<file path="src/rtl/operand_fetch.sv">
// Operand fetch stage: reads two source operands through the register
// file's single read port and hands them to execute via valid/ready.
module operand_fetch #(
   parameter int DATA_W = 33,
   parameter int SEL_W  = 6,
   parameter int TAG_W  = 32
) (
   input  logic              clk,
   input  logic              rst,
   input  logic              in_valid,
   output logic              in_ready,
   input  logic [SEL_W-1:0]  in_rs,
   input  logic [SEL_W-1:0]  in_rt,
   input  logic [TAG_W-1:0]  in_tag,
   output logic [SEL_W-1:0]  rf_rsel,
   input  logic [DATA_W-1:0] rf_rdata,
   input  logic              rf_wen,
   input  logic [SEL_W-1:0]  rf_wsel,
   input  logic [DATA_W-1:0] rf_wdata,
   output logic              out_valid,
   input  logic              out_ready,
   output logic [DATA_W-1:0] out_a,
   output logic [DATA_W-1:0] out_b,
   output logic [TAG_W-1:0]  out_tag
);

   typedef enum logic [2:0] {
      IDLE,
      REQ_A,
      REQ_B,
      CAP_B,
      OUT
   } state_t;

   state_t state, state_nx;

   logic [SEL_W-1:0]  rs_q, rt_q;
   logic [TAG_W-1:0]  tag_q, otag_q;
   logic [DATA_W-1:0] a_q, b_q, oa_q;
   logic              a_done;
   logic [DATA_W-1:0] a_cap, b_cap;
   logic              accept, load_a, load_out;

   always_ff @(posedge clk or negedge rst) begin
      if (!rst) state <= IDLE;
      else      state <= state_nx;
   end

   always_comb begin
      state_nx  = state;
      in_ready  = 1'b0;
      out_valid = 1'b0;
      rf_rsel   = '0;
      unique case (state)
         IDLE: begin
            in_ready = 1'b1;
            if (in_valid) state_nx = REQ_A;
         end
         REQ_A: begin
            rf_rsel = rs_q;
            if (!rf_wen) state_nx = REQ_B;
         end
         REQ_B: begin
            rf_rsel = rt_q;
            if (!rf_wen) state_nx = CAP_B;
         end
         CAP_B: begin
            rf_rsel  = rt_q;
            state_nx = OUT;
         end
         OUT: begin
            out_valid = 1'b1;
            if (out_ready) state_nx = IDLE;
         end
         default: state_nx = IDLE;
      endcase
   end

   // Selector 0 reads as zero; a same-cycle write to the selector wins.
   always_comb begin
      a_cap = rf_rdata;
      b_cap = rf_rdata;
      if (rs_q == '0)
         a_cap = '0;
      else if (rf_wen && rf_wsel == rs_q)
         a_cap = rf_wdata;
      if (rt_q == '0)
         b_cap = '0;
      else if (rf_wen && rf_wsel == rt_q)
         b_cap = rf_wdata;
   end

   assign accept   = (state == IDLE) && in_valid;
   assign load_a   = (state == REQ_B) && !a_done;
   assign load_out = (state == CAP_B);

   always_ff @(posedge clk or negedge rst) begin
      if (!rst) begin
         rs_q   <= '0;
         rt_q   <= '0;
         tag_q  <= '0;
         a_q    <= '0;
         a_done <= 1'b0;
      end else begin
         if (accept) begin
            rs_q   <= in_rs;
            rt_q   <= in_rt;
            tag_q  <= in_tag;
            a_done <= 1'b0;
         end
         if (load_a) begin
            a_q    <= a_cap;
            a_done <= 1'b1;
         end
      end
   end

   // Output registers load only on entry to OUT so they never glitch.
   always_ff @(posedge clk or negedge rst) begin
      if (!rst) begin
         oa_q   <= '0;
         b_q    <= '0;
         otag_q <= '0;
      end else if (load_out) begin
         oa_q   <= a_q;
         b_q    <= b_cap;
         otag_q <= tag_q;
      end
   end

   assign out_a   = oa_q;
   assign out_b   = b_q;
   assign out_tag = otag_q;

endmodule

</file>
<file path="config.mk">
export PLATFORM = asap7
export DESIGN_NAME = operand_fetch
export DESIGN_NICKNAME = d
export VERILOG_FILES = /design/src/rtl/operand_fetch.sv
export SDC_FILE = /design/constraint.sdc
export NUM_CORES = 1
export LEC_CHECK = 0
export BUFFER_PORTS_ARGS = -buffer_cell BUFx2_ASAP7_75t_R
export CAP_MARGIN = 30
export CORE_ASPECT_RATIO = 1.75
export CORE_MARGIN = 1
export CORE_UTILIZATION = 40
export CORNER = BC
export DETAILED_ROUTE_END_ITERATION = 6
export PLACE_DENSITY = 0.6
export SLEW_MARGIN = 25
export SYNTH_ARGS = -nofsm -noshare
export SYNTH_HDL_FRONTEND = slang
export SYNTH_SLANG_ARGS = --single-unit
export TNS_END_PERCENT = 5
</file>
<file path="constraint.sdc">
# times in ps, capacitances in fF
create_clock -name clk -period 386 [get_ports clk]
set_input_delay 57.9 -clock clk [delete_from_list [all_inputs] [get_ports clk]]
set_output_delay 57.9 -clock clk [all_outputs]
set_load 5 [all_outputs]
</file>
Word level (Yosys, flattened, before mapping)
Index checks and enable logic that the tools add are counted.
{ "totals": {"regBits": 179, "input_bits": 121, "elab_cells": 44} }
{ "op_classes": {"n_eq_ne": 10, "n_mux": 14, "reduce_logical": 11} }
{ "op_table": {"columns": ["cell", "count"], "rows": [
  ["two-way mux 33 bit", 4],
  ["case mux 3 bit (5 select lines)", 1],
  ["== test 6 bit", 2],
  ["logical NOT 6 bit", 2],
  ["two-way mux 3 bit", 4],
  ["case mux 6 bit (2 select lines)", 1],
  ["inequality test 2 bit, second input constant", 4],
  ["== test 3 x 2 -> 1 bit, second input constant", 2],
  ["logical AND 1 bit", 4],
  ["two-way mux 1 bit", 4],
  ["AND reduction 4 bit", 1],
  ["== test 3 x 1 -> 1 bit, second input constant", 1],
  ["== test 3 bit, second input constant", 1],
  ["logical NOT 3 bit", 1],
  ["nonzero test 2 bit", 1],
  ["OR reduction 2 bit", 1],
  ["logical NOT 1 bit", 1]
]} }

Depth between registers and ports, before layout
Gate-level depths: netlist of run 1.
{ "depth": {"depth_word": 4, "ltp_mapped": 8, "depth_no_buf": 5} }

Worst setup path before layout of run 1
No wires, ideal clock.
{ "synth_path": {"path_type": "in2reg", "start": "in rf_wsel[0]", "end": "reg b_q[10], in the netlist out_b[10]", "arrival_time_ps": 182.0, "path_slack_ps": 189.1, "stages": 6, "path_buffers": 1, "cell_sequence": "XOR2x2 -> AND3x1 -> AND3x2 -> BUFx3 -> AND3x1 -> AO221x2"} }
{ "synth_via": {"elab_chain_cells": 4} }
{ "synth_lines": {"columns": ["element", "line_no", "text"], "rows": [
  ["from (decl)", "18", "input logic [SEL_W-1:0] rf_wsel,"],
  ["== test 6 bit", "89", "else if (rf_wen && rf_wsel == rt_q)"],
  ["logical AND 1 bit", "89", null],
  ["two-way mux 33 bit", "89", null],
  ["two-way mux 33 bit", "87", "if (rt_q == '0)"],
  ["to (signal assigned)", "126", "b_q <= b_cap;"],
  ["to (decl)", "39", "logic [DATA_W-1:0] a_q, b_q, oa_q;"]
]} }
No other way between the ends.
A chain may end at the register's enable or synchronous reset.

Worst setup path in the final report of run 1
{ "layout_path": {"start": "reg state[1]", "end": "reg otag_q[15], in the netlist out_tag[15]"} }
{ "layout_via": {"elab_chain_cells": 1} }
{ "layout_lines": {"columns": ["element", "line_no", "text"], "rows": [
  ["from (decl)", "35", "state_t state, state_nx;"],
  ["from (signal assigned)", "46", "else state <= state_nx;"],
  ["== test 3 x 2 -> 1 bit", "95", "assign load_out = (state == CAP_B);"],
  ["to (signal assigned)", "127", "otag_q <= tag_q;"],
  ["to (decl)", "38", "logic [TAG_W-1:0] tag_q, otag_q;"]
]} }
No other way between the ends.

==> results of run 1 <==
-- layout by cell type, fill, tap and decap left out, types with 3 or more instances in the layout --
cell / Yosys / final
AND4x1: 4 / 4
AO21x1: 48 / 48
TIEHIx1: 1 / 179
XNOR2x1: 4 / 4
BUFx6f: 13 / 4
OA21x2: 72 / 72
BUFx3: 16 / 7
BUFx16f: 0 / 16
AO221x1: 3 / 3
OR3x1: 8 / 8
AND2x4: 3 / 3
NAND2x1: 68 / 68
AO221x2: 30 / 30
INVx4: 1 / 5
BUFx8: 0 / 3
INVx5: 0 / 4
AND2x2: 35 / 35
BUFx2: 29 / 225
AND3x1: 104 / 103
NOR2x1: 83 / 83
XOR2x2: 3 / 3
OR3x2: 35 / 35
INVx1: 105 / 105
DFFASRHQNx1: 179 / 179
-- worst register-to-register path, stage by stage (launching register included) --
cell	delay [ps]
DFFASRHQNx1	69
INVx2	26
AND3x4	38
BUFx3	107
NAND2x1	19
OA21x2	17
-- report_power, final --
part | internal, uW | total [uW] | switching [uW]
combinational | 846 | 1850 | 1010
sequential | 1200 | 1420 | 217
clock | 453 | 759 | 305
-- path summary, 6_finish.rpt --
path                       startpoint          end  slack [ps]  cells after the start
min                          in_rt[4]      rt_q[4]           6                      2
min in group asynchronous         rst     tag_q[2]           7                      1
max reg2reg                  state[1]  out_tag[15]          93                      5
min reg2reg                    a_q[5]     out_a[5]          45                      2
max                          state[1]  out_tag[15]          93                      5
max in group asynchronous         rst    out_a[23]         262                      2
-- sequential cells by signal, summed over array words and instances (netlist names), 3 cells and up --
name     flops
out_a       33
a_q         33
out_b       33
out_tag     32
rt_q         6
rs_q         6
tag_q       32
state        3
-- per-layer routing --
layer	wire, um	part of all wire [%]	track usage (%)
M3	1450	49	18.2
M5	94	3.2	2.78
M4	315	11	4.27
M6	0	0	0
M2	1110	37	19.4
M7	0	0	0
-- cell type report --
| class | instances | share of cell area, % |
|---|---|---|
| inverter | 107 | 2.96 |
| timing repair buffer | 237 | 11.1 |
| sequential | 179 | 42.4 |
| clock buffer | 20 | 3.68 |
| multi-input combinational | 510 | 31.2 |
| clock inverter | 10 | 0.565 |
| tie | 179 | 4.90 |
| tap | 174 | 3.17 |
-- synthesized netlist by cell type, drive strengths merged --
library cell	n	share of area, %
AND2	38	2.7
AND3	106	7.3
AND4	4	0.32
AO21	48	3.3
AO221	33	4.1
BUF	60	4.5
DFFASRHQN	179	53
INV	107	3.7
NAND2	68	4.6
NAND3	2	0.25
NOR2	84	5.8
NOR3	1	0.13
OA21	72	5.7
OA211	1	0.091
OA222	1	0.14
OAI22	1	0.11
OR2	1	0.068
OR3	43	3.3
TIEHI	1	0.034
XNOR2	4	0.55
XOR2	3	0.38
-- metrics by stage --
| stage | hold WS [ps] | instance area [um2] |
|---|---|---|
| after global placement | 48.7 | 153 |
| final | 5.75 | 160 |
| after floorplan | 41.0 | 136 |
| after CTS | 5.39 | 160 |
| after global routing | 1.53 | 160 |
| after detailed placement | 48.8 | 153 |
-- cells by family (layout without fill, tap and decap cells) --
kind of cell           Yosys count  in the layout  synth area share, %
AND/OR/NAND/NOR                347            347                 24.5
flip-flops                     179            179                 52.9
buffers and inverters          167            374                 8.21
AO/OA/AOI/OAI                  156            156                 13.4
XOR/XNOR                         7              7                0.921
other                            1            179               0.0341
==> flow_summary.toml, run 1 <==
[status]
status = "completed"

[sta]
rsz0062_at_grt = "no"
max_slew_margin_pct = 34.3
fin_ws_ps = 93.4
finalMaxSlewViolations = 0
tightest_slew_ps = 210
max_freq_ghz = 3.42
min_period_over_period_pct = 75.8
period_minus_slack_ps = 293
finalSetupViolations = 0
hold_viol = 0
fin_skew_ps = 9.08
fin_tns_setup_ps = 0

[floorplan]
io_pins = 227
die_area_um2 = 399
die_y_um = 25.7
die_w_um = 15.5
num_rows = 87
initial_utilization_pct = 40.4
coreArea_um2 = 317

[clock_tree]
root_buffer = "BUFx8"
cts_buffer_depth = 2
cts_tree = "done"
post_cts.repair.setup_buffers = 0
hold_buffers = 0
cts_sinks = 179
cts_resized = 0
clk_pin_slew_ps = 13
clock_latency_ps = 64
h-tree-depth = 4
numCtsBuffers = 17

[grt]
grt_pass1_vias = 8284
overflow = 0
grt_max_degree = 88
grt_usage_pct = 9.09
grt_pass1_wl_um = 4560

[logic_synthesis]
synthCells = 857
synth_area_um2 = 128
synth-warning-count = 1
synth_seq_cells = 179
synth.distinct_cells = 32
syn_area_per_cell_um2 = 0.150
synth-seq-area-share_pct = 52.9

[power]
total_power_uw = 4030
p_leak_uw = 0.0778
ir_drop_v = 0.00618
power_density_nw_per_um2 = 25200

[worst_setup_path]
crit_slowest_cell = "DFFASRHQNx1"
required_ps = 431
crit_arrival_ps = 338
path_class = "reg2reg"
crit_path_max_incr_delay_ps = 69
cp_num_buf_inv = 2
critPathCaptureType = "register"
start_kind = "register"
cp_cell_sequence = "INVx2 -> AND3x4 -> BUFx3 -> NAND2x1 -> OA21x2"
cp_top_family = "buffers and inverters"
path_max_fanout = 55

[layout]
syn2layout_area_growth_pct = 24.7
fin_util_pct = 50.4
diodes = 0
fin_nets = 1352
drive_gt1_share_pct = 36.6
final_cells = 1416
multi_input_area_um2 = 49.9
register_area_um2 = 67.9
nFillCells = 1714

[drt]
drt-total-wl_um = 2970
wire_per_inst_um = 2.10
firstDrtPassIters = 4
avgViaCountPerCell = 6.40
drt_iter0_markers = 198
drc = 0
postRouteAntennaNets = 0
dr_total_vias = 9057

[placement]
gp_congestion = 0.536
port_buffers = 226
post-place-ws_ps = 116
dp.cells = 1386
dpl.hpwl_um = 2100

[min_path]
hold_class = "in2reg"

[run]
maxCapViolations = 0
Note: power is estimated with default switching activity, not from simulation.
==> run 2, diff against run 1 <==
Settings changed: PLACE_DENSITY 0.6 to 0.63.
Clock period 386 ps to 255 ps, I/O delays scaled along.
==> run 2 against run 1 <==
Net effect:
- critical path depth down 1
- register-to-register slack lost 67 ps
- clock-buffer cell count did not move
- utilization increased by 3.3 points
- sequential power rose by 51%
- power rose by 54%
- design area rose by 6.6%
- sequential share of layout area shrank 2.6 points
- combinational power grew 57%
- first-iteration DRC count increased by 7.1%
- largest power group unchanged
==> flow_summary.toml, run 2 (synthesis results as in run 1) <==
[placement]
port_buffers = 226
dpl.hpwl_um = 2240
gp_congestion = 0.567
place_area_um2 = 156

[clock_tree]
h-tree-depth = 4
cts_tree = "done"
clock_latency_ps = 62
cts_resized = 0
cts_buffer_depth = 2
cts_sinks = 179
numCtsBuffers = 17
root_buffer = "BUFx8"
clk_pin_slew_ps = 14

[drt]
dr_total_vias = 9680
postRouteAntennaNets = 0
drc = 0
wl_m4_um = 349
wl_m3_um = 1560
drt-total-wl_um = 3130
wire_per_inst_um = 2.04
drt_iter0_markers = 212
firstDrtPassIters = 4
avgViaCountPerCell = 6.31
m2_length_um = 1090

[floorplan]
coreArea_um2 = 317
die_y_um = 25.7
die_w_um = 15.5
io_pins = 227
num_rows = 87
die_area_um2 = 399
initial_utilization_pct = 40.4

[grt]
grt_usage_pct = 9.54
grt_pass1_vias = 8929
overflow = 0
grt_max_degree = 41
grt_pass1_wl_um = 4810

[power]
power_density_nw_per_um2 = 36500
sw_frac_of_total_pct = 38.1
ir_drop_v = 0.00838
p_leak_uw = 0.0851
p_switching_uw = 2370
power_frac_clock_pct = 18.9
intPower_uw = 3850
comb_power_share_pct = 46.6
pwr-share-seq_pct = 34.5

[worst_setup_path]
cp_cell_sequence = "OR3x1 -> OA21x2 -> NOR2x1 -> BUFx2"
cp_num_buf_inv = 1
cp_top_family = "flip-flops"
crit_arrival_ps = 209
path_max_fanout = 13
required_ps = 217
start_kind = "register"
critPathCaptureType = "output pin"
crit_path_max_incr_delay_ps = 70
crit_slowest_cell = "DFFASRHQNx1"
path_class = "reg2out"

[sta]
fin_tns_setup_ps = 0
max_slew_margin_pct = 71.7
hold_viol = 0
finalSetupViolations = 0
final.hold.worst_slack_ps = 1.96
rsz0062_at_grt = "no"
tightest_slew_ps = 90.6
period_minus_slack_ps = 247
min_period_over_period_pct = 96.9
max_freq_ghz = 4.05
finalMaxSlewViolations = 0
fin_skew_ps = 6.39

[layout]
mostFrequentLayoutCells = "BUFx2 (313), DFFASRHQNx1 (179), TIEHIx1 (179)"
stdcell_area_um2 = 170
diodes = 0
nFillCells = 1658
final_common_cell = "BUFx2"
fin_nets = 1469
drive_gt1_share_pct = 42.1
fin_util_pct = 53.8
syn2layout_area_growth_pct = 32.9

[min_path]
hold_class = "in2reg"

[status]
status = "completed"

[run]
maxCapViolations = 0
## run 2: changes by cell type in the layout (fill, tap and decap cells not counted)
cell / delta
BUFx2: +88
BUFx6f: +9
CKINVDCx6p67: +1
INVx5: -3
INVx3: +3
CKINVDCx5p33: +3
BUFx3: +20
INVx4: -2
## run 2: final timing paths
| check | startpoint | end | slack (ps) | cells past startpoint |
|---|---|---|---|---|
| max in group asynchronous | rst | out_tag[29] | 168 | 4 |
| worst min-delay path | rf_wdata[26] | out_b[26] | 2 | 3 |
| worst min register to register | a_q[4] | out_a[4] | 45 | 2 |
| worst max register to register | rt_q[4] | out_b[10] | 26 | 6 |
| worst max-delay path | state[0] | rf_rsel[5] | 8 | 4 |
| min in group asynchronous | rst | tag_q[1] | 13 | 3 |
## run 2: timing repair
action	in CTS	in global routing
endpoints found under the setup margin	0	4
setup buffers	0	2
hold endpoints to repair	79	2
hold buffers	86	2
## run 2: power by group through the flow
stage	combinational (uW)	clock, uW	sequential [uW]
3_3_place_gp	2850	0	2170
6_report	2900	1180	2150
2_1_floorplan	2310	0	2120
3_5_place_dp	2860	0	2170
4_1_cts	2900	1190	2150
5_1_grt	3020	1220	2170
## run 2: worst reg2reg max path: stages, from the launching register on
cell	delay [ps]
DFFASRHQNx1	52
XOR2x2	29
AND3x1	23
AND3x2	38
BUFx3	33
AND3x1	21
AO221x2	16
## run 2: per-layer routing
metal | share of wire, % | GRT usage (%)
M4 | 11 | 4.09
M5 | 3.9 | 3.36
M6 | 0 | 0
M7 | 0 | 0
M3 | 50 | 19.5
M2 | 35 | 19.8
## run 2: cell type report
type | instances | area [um2] | area share [%]
inverters | 107 | 4.74 | 2.78
flip-flops and latches | 179 | 67.9 | 39.8
well taps | 174 | 5.07 | 2.98
repair buffers | 354 | 27.2 | 15.9
tie cells | 179 | 7.83 | 4.59
clock inverters | 12 | 1.95 | 1.15
clock buffers | 20 | 5.89 | 3.46
multi-input cells | 510 | 49.9 | 29.3
## run 2: per-stage QoR
step / cells / worst slack [ps] / total power (uW)
after floorplan: 1035 / 60.8 / 4430
after global placement: 1413 / 35.1 / 5020
after detailed placement: 1413 / 33.5 / 5030
after CTS: 1531 / 5.51 / 6240
after global routing: 1535 / 2.06 / 6420
final: 1535 / 8.00 / 6220
==> run 3, diff against run 2 <==
Settings changed: BUFFER_PORTS_ARGS -buffer_cell BUFx2_ASAP7_75t_R to -buffer_cell BUFx4_ASAP7_75t_R, CORE_ASPECT_RATIO 1.75 to 1.2.
==> run 3 against run 2 <==
Net effect:
- critical path depth is 1 higher
- design area is 1.6% higher
- register-to-register slack hardly changed
- combinational power is 7.6% higher
- hold slack better by 2.3 ps
- non-clock buffer count is 5 lower
- die area is 0.63% lower
- utilization is 0.86 points higher
- power is 1.0% lower
- first-iteration DRC count is 22% higher
- sequential power hardly changed
- fmax is 5.8% higher
- critical path type unchanged
==> flow_summary.toml, run 3 (synthesis results as in run 1) <==
[power]
p_leak_uw = 0.0903
power_density_nw_per_um2 = 35600
total_power_uw = 6160
ir_drop_v = 0.0129

[drt]
drc = 0
dr_total_vias = 9586
avgViaCountPerCell = 6.39
postRouteAntennaNets = 0
wire_per_inst_um = 2.03
wl_m4_um = 301
drt_iter0_markers = 259
wl_m3_um = 1440
firstDrtPassIters = 4
m2_length_um = 1180
drt-total-wl_um = 3040

[worst_setup_path]
cp_cell_sequence = "INVx2 -> OR3x1 -> OA21x2 -> NOR2x1 -> BUFx4"
critPathCaptureType = "output pin"
path_max_fanout = 9
start_kind = "register"
cp-startpoint = "state[1]"
crit_arrival_ps = 195
crit_path_max_incr_delay_ps = 46
r2r-start = "rs_q[0]"
required_ps = 217
crit_slowest_cell = "DFFASRHQNx1"
path_class = "reg2out"

[grt]
grtUsagem4_pct = 3.35
grt_max_degree = 55
grt_pass1_vias = 8987
grt_usage_pct = 9.30
grt_pass1_wl_um = 4680
grt_use_m2_pct = 21.1
overflow = 0
busiest_layer = "M2"
use_m3_pct = 18.4

[floorplan]
die_area_um2 = 397
coreArea_um2 = 317
initial_utilization_pct = 40.5
die_w_um = 18.3
io_pins = 227
die_y_um = 21.6
num_rows = 72

[sta]
fin_tns_setup_ps = 0
fin_skew_ps = 4.18
fin_ws_ps = 21.5
finalMaxSlewViolations = 0
rsz0062_at_grt = "no"
period_minus_slack_ps = 233
tightest_slew_ps = 142
max_slew_margin_pct = 55.5
hold_viol = 0
finalSetupViolations = 0
max_freq_ghz = 4.28
min_period_over_period_pct = 91.6

[run]
maxCapViolations = 0

[clock_tree]
clock_latency_ps = 64
numCtsBuffers = 17
h-tree-depth = 4
cts_sinks = 179
cts_buffer_depth = 2
clk_pin_slew_ps = 14
cts_tree = "done"
cts_resized = 0
root_buffer = "BUFx4"

[placement]
gp_congestion = 0.557
post-place-ws_ps = 32.3
port_buffers = 226
dpl.hpwl_um = 2170
place_area_um2 = 161

[layout]
mostFrequentLayoutCells = "BUFx4 (227), DFFASRHQNx1 (179), TIEHIx1 (179)"
drive_gt1_share_pct = 41.8
fin_nets = 1464
final_common_cell = "BUFx4"
fin_util_pct = 54.6
stdcell_area_um2 = 173
diodes = 0
syn2layout_area_growth_pct = 35.0
nFillCells = 1674

[min_path]
hold_class = "in2reg"
min-delay-start = "in_rt[1]"

[status]
status = "completed"
-- run 3: changes by cell type in the layout (fill, tap and decap cells not counted), sizes merged --
cell,previous run,this run
CKINVDC,4,0
INV,115,116
BUF,374,371
-- run 3: what timing repair did --
| item | 4_1_cts | 5_1_grt |
|---|---|---|
| setup buffers | 0 | 1 |
| setup endpoints to repair | 0 | 6 |
| hold endpoints to repair | 80 | 26 |
| hold buffers | 67 | 23 |
-- run 3: final timing paths --
path	endpoint	slack, ps	cells after the start
max	rf_rsel[0]	22	5
max in group asynchronous	rt_q[3]	148	4
min	rt_q[1]	4	3
max reg2reg	a_q[7]	27	6
min in group asynchronous	out_a[20]	4	3
min reg2reg	out_a[11]	45	2
-- run 3: report_power, final --
group	switching (uW)	internal [uW]	total (uW)
clock	415	494	909
sequential	317	1820	2130
combinational	1560	1560	3120
total	2290	3870	6160
-- run 3: layout make-up --
| cell class | instances | area, um2 | area share (%) |
|---|---|---|---|
| Tie cell | 179 | 7.83 | 4.52 |
| Sequential cell | 179 | 67.9 | 39.2 |
| Clock buffer | 22 | 4.32 | 2.49 |
| Clock inverter | 9 | 0.816 | 0.472 |
| Tap cell | 144 | 4.20 | 2.43 |
| Inverter | 107 | 4.74 | 2.74 |
| Multi-Input combinational cell | 510 | 49.9 | 28.8 |
| Timing Repair Buffer | 349 | 33.4 | 19.3 |
-- run 3: critical path: cells and delay by family, from the launching register on --
family                 cells  cell delay [ps]
flip-flops                 1               46
buffers and inverters      2               39
AND/OR/NAND/NOR            2               32
AO/OA/AOI/OAI              1               14
-- run 3: layer usage --
layer | share of wire (%) | vias to the layer above
M7 | 0 | -
M6 | 0 | 0
M5 | 3.9 | 0
M4 | 9.9 | 121
M3 | 47 | 571
M2 | 39 | 5304
M1 | - | 3590
-- run 3: metrics by stage --
stage / std cells / hold slack, ps
floorplan: 1035 / 21.3
global placement: 1377 / 48.7
detailed placement: 1377 / 48.8
CTS: 1475 / 0.0529
global route: 1499 / 0.0474
finish: 1499 / 4.29
